<file path="src/rtl/servo_pwm_array.sv">
// servo_pwm_array: multi-channel servo PWM generator with a shared frame
// counter, per-channel clamped targets and frame-synchronous width updates.
// Ports: clock/reset (async, active high); cmd_valid/cmd_ready/cmd_ch/
// cmd_width command port; cmd_err bad-channel pulse; ch_enable per-channel
// enable; pwm_out registered pulses; frame_tick last frame cycle; at_target
// active == target per channel.
// Option: define SERVO_SLEW_LIMIT_EN to limit width change per frame to
// SLEW_STEP cycles; otherwise the new target takes effect next frame.
module servo_pwm_array #(
    parameter int NUM_CH    = 3,
    parameter int CNT_W     = 20,
    parameter int PERIOD    = 1000000,
    parameter int MIN_PULSE = 50000,
    parameter int MAX_PULSE = 100000,
    parameter int SLEW_STEP = 500
) (
    input  logic              clock,
    input  logic              reset,
    input  logic              cmd_valid,
    output logic              cmd_ready,
    input  logic [3:0]        cmd_ch,
    input  logic [CNT_W-1:0]  cmd_width,
    input  logic [NUM_CH-1:0] ch_enable,
    output logic [NUM_CH-1:0] pwm_out,
    output logic              frame_tick,
    output logic [NUM_CH-1:0] at_target,
    output logic              cmd_err
);

    localparam logic [CNT_W-1:0] LAST  = CNT_W'(PERIOD - 1);
    localparam logic [CNT_W-1:0] MIN_W = CNT_W'(MIN_PULSE);
    localparam logic [CNT_W-1:0] MAX_W = CNT_W'(MAX_PULSE);
    localparam logic [CNT_W-1:0] MID_W = CNT_W'((MIN_PULSE + MAX_PULSE) / 2);

    logic [CNT_W-1:0]  cnt;
    logic [CNT_W-1:0]  target   [NUM_CH];
    logic [CNT_W-1:0]  active   [NUM_CH];
    logic [CNT_W-1:0]  next_act [NUM_CH];
    logic [NUM_CH-1:0] en_sh;
    logic [CNT_W-1:0]  clamped;
    logic              accept;
    logic              bad_ch;

    assign frame_tick = (cnt == LAST);
    // Commands are refused in the frame-boundary cycle so a target write
    // never races the active-width update.
    assign cmd_ready  = ~reset & ~frame_tick;
    assign accept     = cmd_valid & cmd_ready;
    assign bad_ch     = (int'(cmd_ch) >= NUM_CH);

    always_comb begin
        clamped = cmd_width;
        if (cmd_width < MIN_W)
            clamped = MIN_W;
        else if (cmd_width > MAX_W)
            clamped = MAX_W;
    end

    always_comb begin
        for (int i = 0; i < NUM_CH; i++)
            at_target[i] = (active[i] == target[i]);
    end

`ifdef SERVO_SLEW_LIMIT_EN
    localparam logic [CNT_W-1:0] STEP = CNT_W'(SLEW_STEP);

    // Ramp from the current active width, so a retarget mid-ramp continues
    // smoothly from where the output is now.
    always_comb begin
        for (int i = 0; i < NUM_CH; i++) begin
            next_act[i] = active[i];
            if (target[i] > active[i])
                next_act[i] = (target[i] - active[i] > STEP) ?
                              active[i] + STEP : target[i];
            else if (target[i] < active[i])
                next_act[i] = (active[i] - target[i] > STEP) ?
                              active[i] - STEP : target[i];
        end
    end
`else
    logic [CNT_W-1:0] unused_step;
    assign unused_step = CNT_W'(SLEW_STEP);

    always_comb begin
        for (int i = 0; i < NUM_CH; i++)
            next_act[i] = target[i];
    end
`endif

    always_ff @(posedge clock or posedge reset) begin
        if (reset)
            cnt <= '0;
        else if (frame_tick)
            cnt <= '0;
        else
            cnt <= cnt + CNT_W'(1);
    end

    always_ff @(posedge clock or posedge reset) begin
        if (reset)
            cmd_err <= 1'b0;
        else
            cmd_err <= accept & bad_ch;
    end

    // Active widths and enables only change at the frame boundary, so a
    // pulse in flight is never cut short or stretched.
    always_ff @(posedge clock or posedge reset) begin
        if (reset) begin
            for (int i = 0; i < NUM_CH; i++) begin
                target[i] <= MID_W;
                active[i] <= MID_W;
            end
            en_sh   <= '0;
            pwm_out <= '0;
        end else begin
            for (int i = 0; i < NUM_CH; i++) begin
                pwm_out[i] <= en_sh[i] & (cnt < active[i]);
                if (accept && !bad_ch && cmd_ch == 4'(i))
                    target[i] <= clamped;
                if (frame_tick)
                    active[i] <= next_act[i];
            end
            if (frame_tick)
                en_sh <= ch_enable;
        end
    end

endmodule

</file>
<file path="config.mk">
export PLATFORM = asap7
export DESIGN_NAME = servo_pwm_array
export DESIGN_NICKNAME = d
export VERILOG_FILES = /design/src/rtl/servo_pwm_array.sv
export SDC_FILE = /design/constraint.sdc
export NUM_CORES = 1
export LEC_CHECK = 0
export CELL_PAD_IN_SITES_DETAIL_PLACEMENT = 1
export CELL_PAD_IN_SITES_GLOBAL_PLACEMENT = 1
export CORE_UTILIZATION = 48
export CORNER = BC
export DETAILED_ROUTE_END_ITERATION = 10
export DONT_BUFFER_PORTS = 1
export PLACE_DENSITY = 0.9
export SLEW_MARGIN = 0
export SYNTH_ARGS = -nofsm -noshare
export SYNTH_HDL_FRONTEND = slang
export SYNTH_SLANG_ARGS = --single-unit
</file>
<file path="constraint.sdc">
# times in ps, capacitances in fF
create_clock -name clock -period 629 [get_ports clock]
set_input_delay 125.8 -clock clock [delete_from_list [all_inputs] [get_ports clock]]
set_output_delay 125.8 -clock clock [all_outputs]
set_load 5 [all_outputs]
</file>
==> metrics.md, run 1 <==
| Metric | Value |
|---|---|
| Sequential Area | 48.9 um2 |
| Net Sw Frac | 33.5% |
| Clock sinks | 129 |
| Drt first pass iters | 3 |
| Area of the multi-input gates | 57.5 um2 |
| FP Rows | 56 |
| Hold WC Path Type | reg2reg |
| Width of the die | 17.3 um |
| Delay-heaviest family, CP | simple AND/OR/NAND/NOR gates |
| Pin count of the biggest net entering global routing | 59 |
| Later-pin clock latency in the skew report | 64 ps |
| Peak VDD IR | 0.00257 V |
| Static Leak | 0.0674 uW |
| I/O pin count | 39 |
| Slew HR | 24.3% |
| Maxcap violations | 0 |
| Critical Path RT | 503 ps |
| # fillers | 1409 |
| Die height | 17.3 um |
| Post-Syn Instances | 716 |
| Root buffer cell | BUFx4 |
| Psw | 246 uW |
| Layout Nets | 862 |
| Clock share of power | 48.0% |
| Number of synthesis warnings | 1 |
| Fin cells | 957 |
| Area Overhead vs Synth | 12.1% |
| CTS tree | built |
| Drt initial violations | 290 |
| Main synth FF type | DFFASRHQNx1 |
| Vias in the first global route | 6838 |
| Post-route ant nets | 0 |
| Power Density | 5850 nW/um2 |
| Setup tns final | 0 ps |
| Synth unique cells | 43 |
| CP max stage delay | 60 ps |
| Critical path data arrival time | 315 ps |
| Async S/R FF share, synth | 100% |
| Area of the core | 230 um2 |
| Seq/Total Area, Yosys | 43.6% |
| Synth top area cells | DFFASRHQNx1, XNOR2x2, XOR2x2 |
| Setup crit end kind | output port |
| Hpwl dp | 1810 um |
| Hold_buf cts | 0 |
| CP max-delay cell | OR5x2 |
| Worst Path Buf+Inv | 0 |
| Post-Route WL | 2590 um |
| Fin Clk Skew | 5.55 ps |
| Port Buf Inserts | 0 |
| Combinational power share | 13.9% |
| Global placer's final weighted congestion | 0.574 |
| Part of the cycle the worst path needs | 70.1% |
| Peak fanout along the critical path | 17 |
| Placed Cells incl. Taps | 925 |
| Achievable clock frequency | 2270 MHz |
| Status | completed |
| Slew @ Worst Pin | 242 ps |
| Post-synth top area share | 43.6% |
| Die area | 299 um2 |
| Critical Path, Cell by Cell | OR5x1 -> OR2x6 -> OR5x2 -> AND2x2 |
| Syn Std Cell Area | 112 um2 |
| Syn_area_per_cell | 0.157 um2 |
| Fin. Hold Viols | 0 |
| CTS Buf Count | 17 |
| Seq cells post-synth | 129 |
| Crit path kind | reg2out |
| RSZ-0062 raised after global routing | no |
| Seq pwr share | 38.1% |
| Starting Density | 48.8% |
| DR vias/cell | 7.96 |
| Vias | 7614 |
| Pint | 489 uW |
| Post-cts resize count | 0 |
| GRT overflow | 0 |
| Layout cell share with drive strength beyond 1 | 31.2% |
| Wirelength per Cell | 2.70 um |
| Leading cell types in the layout, fill and taps excluded | DFFASRHQNx1, TIEHIx1, NAND2x1 |
| First-pass GRT wire length | 3950 um |
| GRT Util Overall | 10.6% |
| Min cycle time layout | 441 ps |
| # DRC | 0 |
| Crit start category | flop |
| N_diodes | 0 |
| Count of final setup violators | 0 |
| Final slew viol count | 0 |
| Leading area contributor after synthesis | DFFASRHQNx1 |
| Clock-pin transition on the worst setup and hold timing paths | 13 ps |
| Post-CTS Setup Bufs | 0 |
| H-Tree Depth | 4 |
| Clock Path Buffers | 2 |
-- worst paths after layout --
check	from	endpoint	slack, ps	depth (start not counted)
max	cnt[1]	cmd_ready	188	4
min	next_act[54]	next_act[54]	42	1
max reg2reg	cnt[11]	active[43]	290	5
min reg2reg	next_act[54]	next_act[54]	42	1
max in group asynchronous	reset	active[3]	426	2
min in group asynchronous	reset	next_act[54]	57	1
-- power by group through the flow --
stage	sequential [uW]	combinational, uW	clock (uW)
final	280	102	353
after global routing	282	107	364
after CTS	280	102	352
after detailed placement	284	101	0
after global placement	284	99.5	0
after floorplan	279	92.1	0
-- layer usage --
| metal | up-vias | routed length, um | GRT usage [%] | share of wire, % |
|---|---|---|---|---|
| M2 | 4451 | 944 | 24.2 | 36 |
| M7 | - | 0 | 0 | 0 |
| M1 | 2587 | - | - | - |
| M3 | 539 | 1370 | 22.9 | 53 |
| M4 | 37 | 234 | 2.41 | 9.0 |
| M6 | 0 | 0 | 0 | 0 |
| M5 | 0 | 37 | 1.95 | 1.4 |
-- worst register-to-register path, delay by kind of cell, from the launching register on --
family / cells / stage delay [ps]
compound gates: 1 / 74
flops: 1 / 64
simple gates: 3 / 148
buf+inv: 1 / 39
-- layout make-up --
type / count / share of cell area, %
multi-input combinational: 492 / 45.7
sequential: 129 / 38.9
tie: 129 / 4.48
clock inverter: 14 / 3.20
clock buffer: 18 / 2.86
tap: 112 / 2.59
inverter: 60 / 2.11
timing repair buffer: 3 / 0.209
-- stage by stage --
step	utilization (%)	power, uW	instance area, um2	worst slack, ps	hold slack (ps)
floorplan	-	371	118	170	38.8
detailed placement	51.4	385	118	261	40.7
global placement	51.4	383	118	263	40.2
finish	54.7	736	126	188	41.8
CTS	54.7	734	126	192	41.4
global route	54.7	752	126	182	43.6
-- flip-flops by register name (all words and copies together), names as in the netlist --
register	cells
active	51
next_act	51
cnt	20
en_sh	3
pwm_out	3
cmd_err	1
-- cell families after synthesis --
group	after synthesis	share of synthesized area, %
other cells	1	0.0390
simple gates	217	18.3
compound gates	184	20.1
fa+ha+maj	7	0.818
flops	129	43.6
xor+xnor	84	12.0
buf+inv	94	5.22
-- Yosys cell counts (10+ instances only) --
master / number
AND2x2: 39
AND4x1: 13
AO21x1: 26
AO22x1: 12
AOI21x1: 25
AOI22x1: 23
BUFx2: 20
DFFASRHQNx1: 129
INVx1: 60
NAND2x1: 62
NOR2x1: 25
OA211x2: 10
OA21x2: 46
OR2x2: 11
OR3x1: 20
OR4x1: 13
OR5x1: 11
XNOR2x2: 49
XOR2x2: 35
(Power assumes the default switching activity.)
==> inputs of run 2 (changes only) <==
Clock period 629 ps to 370 ps, I/O delays scaled along.
==> run 2 against run 1 <==
  * Sequential share of layout area is 0.12 points higher
  * Count of clock-buffer cells in the layout is 1 higher
  * Core utilization down 0.17 points
  * First-iteration DRC count fell by 16%
  * Critical path depth did not move
  * Critical path type unchanged
  * Final cell count rose by 0.84%
==> metrics.md, run 2 (synthesis results as in run 1) <==
| Metric | Value |
|---|---|
| Status | completed (unchanged) |
| Post-Route WL | 2520 um (was 2590 um) |
| Sequential Area | 48.9 um2 (unchanged) |
| Slew @ Worst Pin | 198 ps (was 242 ps) |
| Die area | 299 um2 (unchanged) |
| Post-route ant nets | 0 (unchanged) |
| CTS Buf Count | 17 (unchanged) |
| Wirelength per Cell | 2.61 um (was 2.70 um) |
| Width of the die | 17.3 um (unchanged) |
| Layout Nets | 870 (was 862) |
| Peak VDD IR | 0.00419 V (was 0.00257 V) |
| Fin. Hold Viols | 0 (unchanged) |
| Slew HR | 38.0% (was 24.3%) |
| Fin Clk Skew | 4.76 ps (was 5.55 ps) |
| Achievable clock frequency | 2750 MHz |
| Static Leak | 0.0686 uW (was 0.0674 uW) |
| Setup crit end kind | output port (unchanged) |
| Crit path kind | reg2out (unchanged) |
| Vias | 7576 (was 7614) |
| Crit start category | flop (unchanged) |
| Root buffer cell | BUFx4 (unchanged) |
| Drt initial violations | 243 (was 290) |
| Drt first pass iters | 4 (was 3) |
| Area of the multi-input gates | 57.5 um2 (about the same) |
| Clock Path Buffers | 2 (unchanged) |
| # DRC | 0 (unchanged) |
| Hold_buf cts | 0 (unchanged) |
| Maxcap violations | 0 (unchanged) |
| Leading cell types in the layout, fill and taps excluded | DFFASRHQNx1, TIEHIx1, NAND2x1 (unchanged) |
| Critical Path, Cell by Cell | OR5x2 -> OR2x6 -> OR5x2 -> AND2x2 (was OR5x1 -> OR2x6 -> OR5x2 -> AND2x2) |
| GRT Util Overall | 10.3% (was 10.6%) |
| H-Tree Depth | 4 (unchanged) |
| Layout cell share with drive strength beyond 1 | 32.2% (was 31.2%) |
| CTS tree | built (unchanged) |
| Later-pin clock latency in the skew report | 64 ps (about the same) |
| Worst Path Buf+Inv | 0 (unchanged) |
| Design Area, Final | 125 um2 (was 126 um2) |
| Min cycle time layout | 363 ps |
| Power Density | 9700 nW/um2 (was 5850 nW/um2) |
| Placed inst area | 119 um2 (was 118 um2) |
| # fillers | 1434 (was 1409) |
| Die height | 17.3 um (unchanged) |
| Clock-pin transition on the worst setup and hold timing paths | 16 ps (was 13 ps) |
| Setup tns final | 0 ps (unchanged) |
| Delay-heaviest family, CP | simple AND/OR/NAND/NOR gates (unchanged) |
| Area of the core | 230 um2 (unchanged) |
| CP max-delay cell | DFFASRHQNx1 (was OR5x2) |
| Port Buf Inserts | 0 (unchanged) |
| Final slew viol count | 0 (unchanged) |
| Worst path most repeated cell | OR5x2 |
| First-pass GRT wire length | 3850 um (was 3950 um) |
| Total power | 1220 uW (was 736 uW) |
| Area Overhead vs Synth | 11.8% (was 12.1%) |
| CP max stage delay | 57 ps (was 60 ps) |
| Critical Path RT | 296 ps (was 503 ps) |
| N_diodes | 0 (unchanged) |
| Critical path data arrival time | 289 ps (was 315 ps) |
| Peak fanout along the critical path | 8 (was 17) |
| Vias in the first global route | 6916 (was 6838) |
| Pin count of the biggest net entering global routing | 89 (was 59) |
| Starting Density | 48.8% (unchanged) |
| Hold WC Path Type | in2reg (was reg2reg) |
| Clock sinks | 129 (unchanged) |
| I/O pin count | 39 (unchanged) |
| Count of final setup violators | 0 (unchanged) |
| Hpwl dp | 1800 um (was 1810 um) |
| DR vias/cell | 7.85 (was 7.96) |
| Part of the cycle the worst path needs | 98.2% |
| GRT overflow | 0 (unchanged) |
| Global placer's final weighted congestion | 0.587 (was 0.574) |
| FP Rows | 56 (unchanged) |
| WHS | 6.84 ps (was 41.8 ps) |
-- run 2: cell types whose count changed in the layout (fill, tap and decap cells not counted), sizes merged --
cell     change
BUF          +9
CKINVDC      -5
INV          +4
-- run 2: worst paths after layout --
path | from | end | slack, ps | cells past startpoint
max in group asynchronous | reset | active[43] | 205 | 2
min | cmd_valid | cmd_err | 7 | 1
min reg2reg | next_act[54] | next_act[54] | 43 | 1
max | cnt[0] | cmd_ready | 7 | 4
max reg2reg | cnt[0] | next_act[45] | 45 | 6
min in group asynchronous | reset | next_act[12] | 11 | 1
-- run 2: layout make-up --
class | instances | area share (%)
Clock buffer | 19 | 2.93
Tie cell | 129 | 4.50
Multi-Input combinational cell | 492 | 45.9
Sequential cell | 129 | 39.0
Timing Repair Buffer | 11 | 0.906
Clock inverter | 13 | 2.10
Tap cell | 112 | 2.60
Inverter | 60 | 2.14
-- run 2: timing repair --
action,4_1_cts,5_1_grt
setup endpoints to repair,0,1
setup buffers,0,4
gates resized for setup,0,3
-- run 2: per-layer routing --
layer | GRT usage, % | vias up | wire length [um]
M1 | - | 2603 | -
M2 | 23.5 | 4432 | 942
M3 | 21.5 | 501 | 1310
M4 | 2.41 | 40 | 219
M5 | 2.57 | 0 | 50
M6 | 0 | 0 | 0
M7 | 0 | - | 0
-- run 2: power breakdown --
| group | switching, uW | internal [uW] | total, uW |
|---|---|---|---|
| clock network | 260 | 305 | 565 |
| logic | 72.0 | 101 | 173 |
| registers | 59.7 | 419 | 478 |
-- run 2: worst register-to-register path: cells and delay by family, from the launching register on --
family	cells	stage delay, ps
and+or+nand+nor	4	202
DFF	1	57
buffers and inverters	1	32
AOI/OAI and AO/OA	1	29
-- run 2: stage by stage --
step / setup slack, ps / cells / utilization [%]
3_5_place_dp: 62.2 / 929 / 51.6
4_1_cts: 1.00 / 961 / 54.3
6_report: 6.69 / 965 / 54.5
5_1_grt: -0.349 / 965 / 54.5
3_3_place_gp: 65.0 / 929 / 51.6
2_1_floorplan: 5.43 / 844 / -
==> inputs of run 3 (changes only) <==
Clock period 370 ps to 290 ps, I/O delays scaled along.
==> run 3 against run 2 <==
  * Sequential cell count stayed put
  * Highest routed layer unchanged
  * Register-to-register slack worse by 39 ps
  * The flow now finishes with violations (setup timing)
  * Final area increased by 6.0%
==> metrics.md, run 3 (synthesis results as in run 1) <==
| Metric | Value |
|---|---|
| Final slew viol count | 0 (unchanged) |
| Critical path data arrival time | 254 ps (was 289 ps) |
| Min cycle time layout | 312 ps |
| Clock sinks | 129 (unchanged) |
| Seq pwr share | 37.4% (was 39.3%) |
| Psw | 551 uW (was 392 uW) |
| Final worst setup slack | -22.3 ps (was 6.69 ps) |
| Port Buf Inserts | 0 (unchanged) |
| Die area | 299 um2 (unchanged) |
| Setup crit end kind | output port (unchanged) |
| Starting Density | 48.8% (unchanged) |
| Clock Path Buffers | 2 (unchanged) |
| Die height | 17.3 um (unchanged) |
| Hold WC Path Type | in2reg (unchanged) |
| H-Tree Depth | 4 (unchanged) |
| Maxcap violations | 0 (unchanged) |
| Drt initial violations | 216 (was 243) |
| Clock share of power | 46.3% (was 46.4%) |
| # DRC | 0 (unchanged) |
| DR vias/cell | 7.68 (was 7.85) |
| Count of final setup violators | 2 (was 0) |
| Achievable clock frequency | 3200 MHz |
| Net Sw Frac | 34.1% (was 32.2%) |
| Worst Path Buf+Inv | 0 (unchanged) |
| Crit start category | flop (unchanged) |
| Crit path kind | reg2out (unchanged) |
| Drt first pass iters | 4 (unchanged) |
| Failing checks | setup timing |
| Setup tns final | -36.6 ps (was 0 ps) |
| Vias | 7958 (was 7576) |
| Part of the cycle the worst path needs | 108% |
| Slew @ Worst Pin | 280 ps (was 198 ps) |
| CTS tree | built (unchanged) |
| Total power | 1610 uW (was 1220 uW) |
| Vias in the first global route | 7264 (was 6916) |
| Critical Path, Cell by Cell | XNOR2x2 -> AND4x1 -> AND5x1 -> AND4x1 -> AND4x2 (was OR5x2 -> OR2x6 -> OR5x2 -> AND2x2) |
| Later-pin clock latency in the skew report | 65 ps (was 64 ps) |
| Delay-heaviest family, CP | simple AND/OR/NAND/NOR gates (unchanged) |
| CP max stage delay | 50 ps (was 57 ps) |
| Combinational power share | 16.3% (was 14.2%) |
| Post-Route WL | 2730 um (was 2520 um) |
| DP Worst Slack | 26.2 ps (was 62.2 ps) |
| WL M3 | 1410 um (was 1310 um) |
| Leading cell types in the layout, fill and taps excluded | DFFASRHQNx1, TIEHIx1, BUFx3 (was DFFASRHQNx1, TIEHIx1, NAND2x1) |
| Area of the core | 230 um2 (unchanged) |
| Critical Path RT | 232 ps (was 296 ps) |
| N_diodes | 0 (unchanged) |
| Width of the die | 17.3 um (unchanged) |
| Global placer's final weighted congestion | 0.582 (was 0.587) |
| WHS | 5.60 ps (was 6.84 ps) |
| Worst path most repeated cell | AND4x1 (was OR5x2) |
| Area Overhead vs Synth | 18.5% (was 11.8%) |
| Slew HR | 12.4% (was 38.0%) |
| Layout cell share with drive strength beyond 1 | 37.4% (was 32.2%) |
| Fin Clk Skew | 5.91 ps (was 4.76 ps) |
| RSZ-0062 raised after global routing | yes |
| FP Rows | 56 (unchanged) |
| Layout Nets | 941 (was 870) |
| Static Leak | 0.0772 uW (was 0.0686 uW) |
| CP max-delay cell | DFFASRHQNx1 (unchanged) |
| Pin count of the biggest net entering global routing | 117 (was 89) |
| Fin. Hold Viols | 0 (unchanged) |
| Clock-pin transition on the worst setup and hold timing paths | 16 ps (about the same) |
| GRT overflow | 0 (unchanged) |
| First-pass GRT wire length | 4070 um (was 3850 um) |
| Wirelength per Cell | 2.64 um (was 2.61 um) |
| Hpwl dp | 1880 um (was 1800 um) |
| M4 wire length | 286 um (was 219 um) |
| Post-route M2 wirelength | 994 um (was 942 um) |
| GRT Util Overall | 10.9% (was 10.3%) |
| Pint | 1060 uW (was 825 uW) |
| Root buffer cell | BUFx4 (unchanged) |
| I/O pin count | 39 (unchanged) |
| Power Density | 12100 nW/um2 (was 9700 nW/um2) |
| Peak fanout along the critical path | 2 (was 8) |
| Peak VDD IR | 0.00452 V (was 0.00419 V) |
| Final Util | 57.8% (was 54.5%) |
| Status | finished, violations left (was completed) |
| CTS Buf Count | 17 (unchanged) |
| Post-route ant nets | 0 (unchanged) |
## run 3: changes by cell type in the layout (fill, tap and decap cells not counted), moves of 3 or more
cell	before	now
BUFx2	1	10
CKINVDCx6p67	2	5
CKINVDCx8	0	3
BUFx3	8	68
INVx4	4	1
## run 3: final timing paths
check	startpoint	to	slack (ps)	cells after the start
setup / recovery	next_act[3]	at_target[2]	-22	5
hold / removal	cmd_width[8]	next_act[28]	6	2
setup reg to reg	cnt[0]	active[1]	6	8
hold reg to reg	next_act[20]	active[20]	44	1
max in group asynchronous	reset	active[43]	113	4
min in group asynchronous	reset	active[56]	6	3
## run 3: area by class of cell
cell class,instances,area (um2)
clock inverters,15,4.24
repair buffers,82,7.26
clock buffers,17,3.37
inverters,60,2.67
multi-input cells,492,57.7
flip-flops and latches,129,48.9
fillers,1510,97.2
tie cells,129,5.64
well taps,112,3.27
## run 3: repair_timing
action                                 4_1_cts  5_1_grt
setup buffers                               27       12
gates cloned                                 0        0
resized for setup                            3        1
endpoints found under the hold margin       20        1
setup endpoints to repair                    5        5
hold buffers                                 9        1
pin swaps                                    9        9
## run 3: worst register-to-register path, stage by stage, from the launching register on
cell and delay, ps:
DFFASRHQNx1 43, OR5x1 40, OR2x6 22, OR5x2 41, BUFx3 17, BUFx3 19, BUFx3 41, AND2x2 38
AOI21x1 9
## run 3: metrics by stage
step	std cells	instance area (um2)
3_5_place_dp	955	121
3_3_place_gp	955	121
6_report	1036	133
2_1_floorplan	844	118
4_1_cts	1023	132
5_1_grt	1036	133
## run 3: power groups by stage
stage	combinational (uW)	sequential (uW)	clock [uW]
floorplan	200	604	0
global placement	216	619	0
detailed placement	219	621	0
CTS	250	602	750
global route	274	606	772
finish	263	603	748
## run 3: routing by layer
metal  share of wire [%]  GRT usage [%]  vias up
M2                    36           25.6     4653
M5                   1.4           2.13        0
M7                     0              0        -
M3                    52           22.6      522
M6                     0              0        0
M1                     -              -     2745
M4                    10           2.84       38
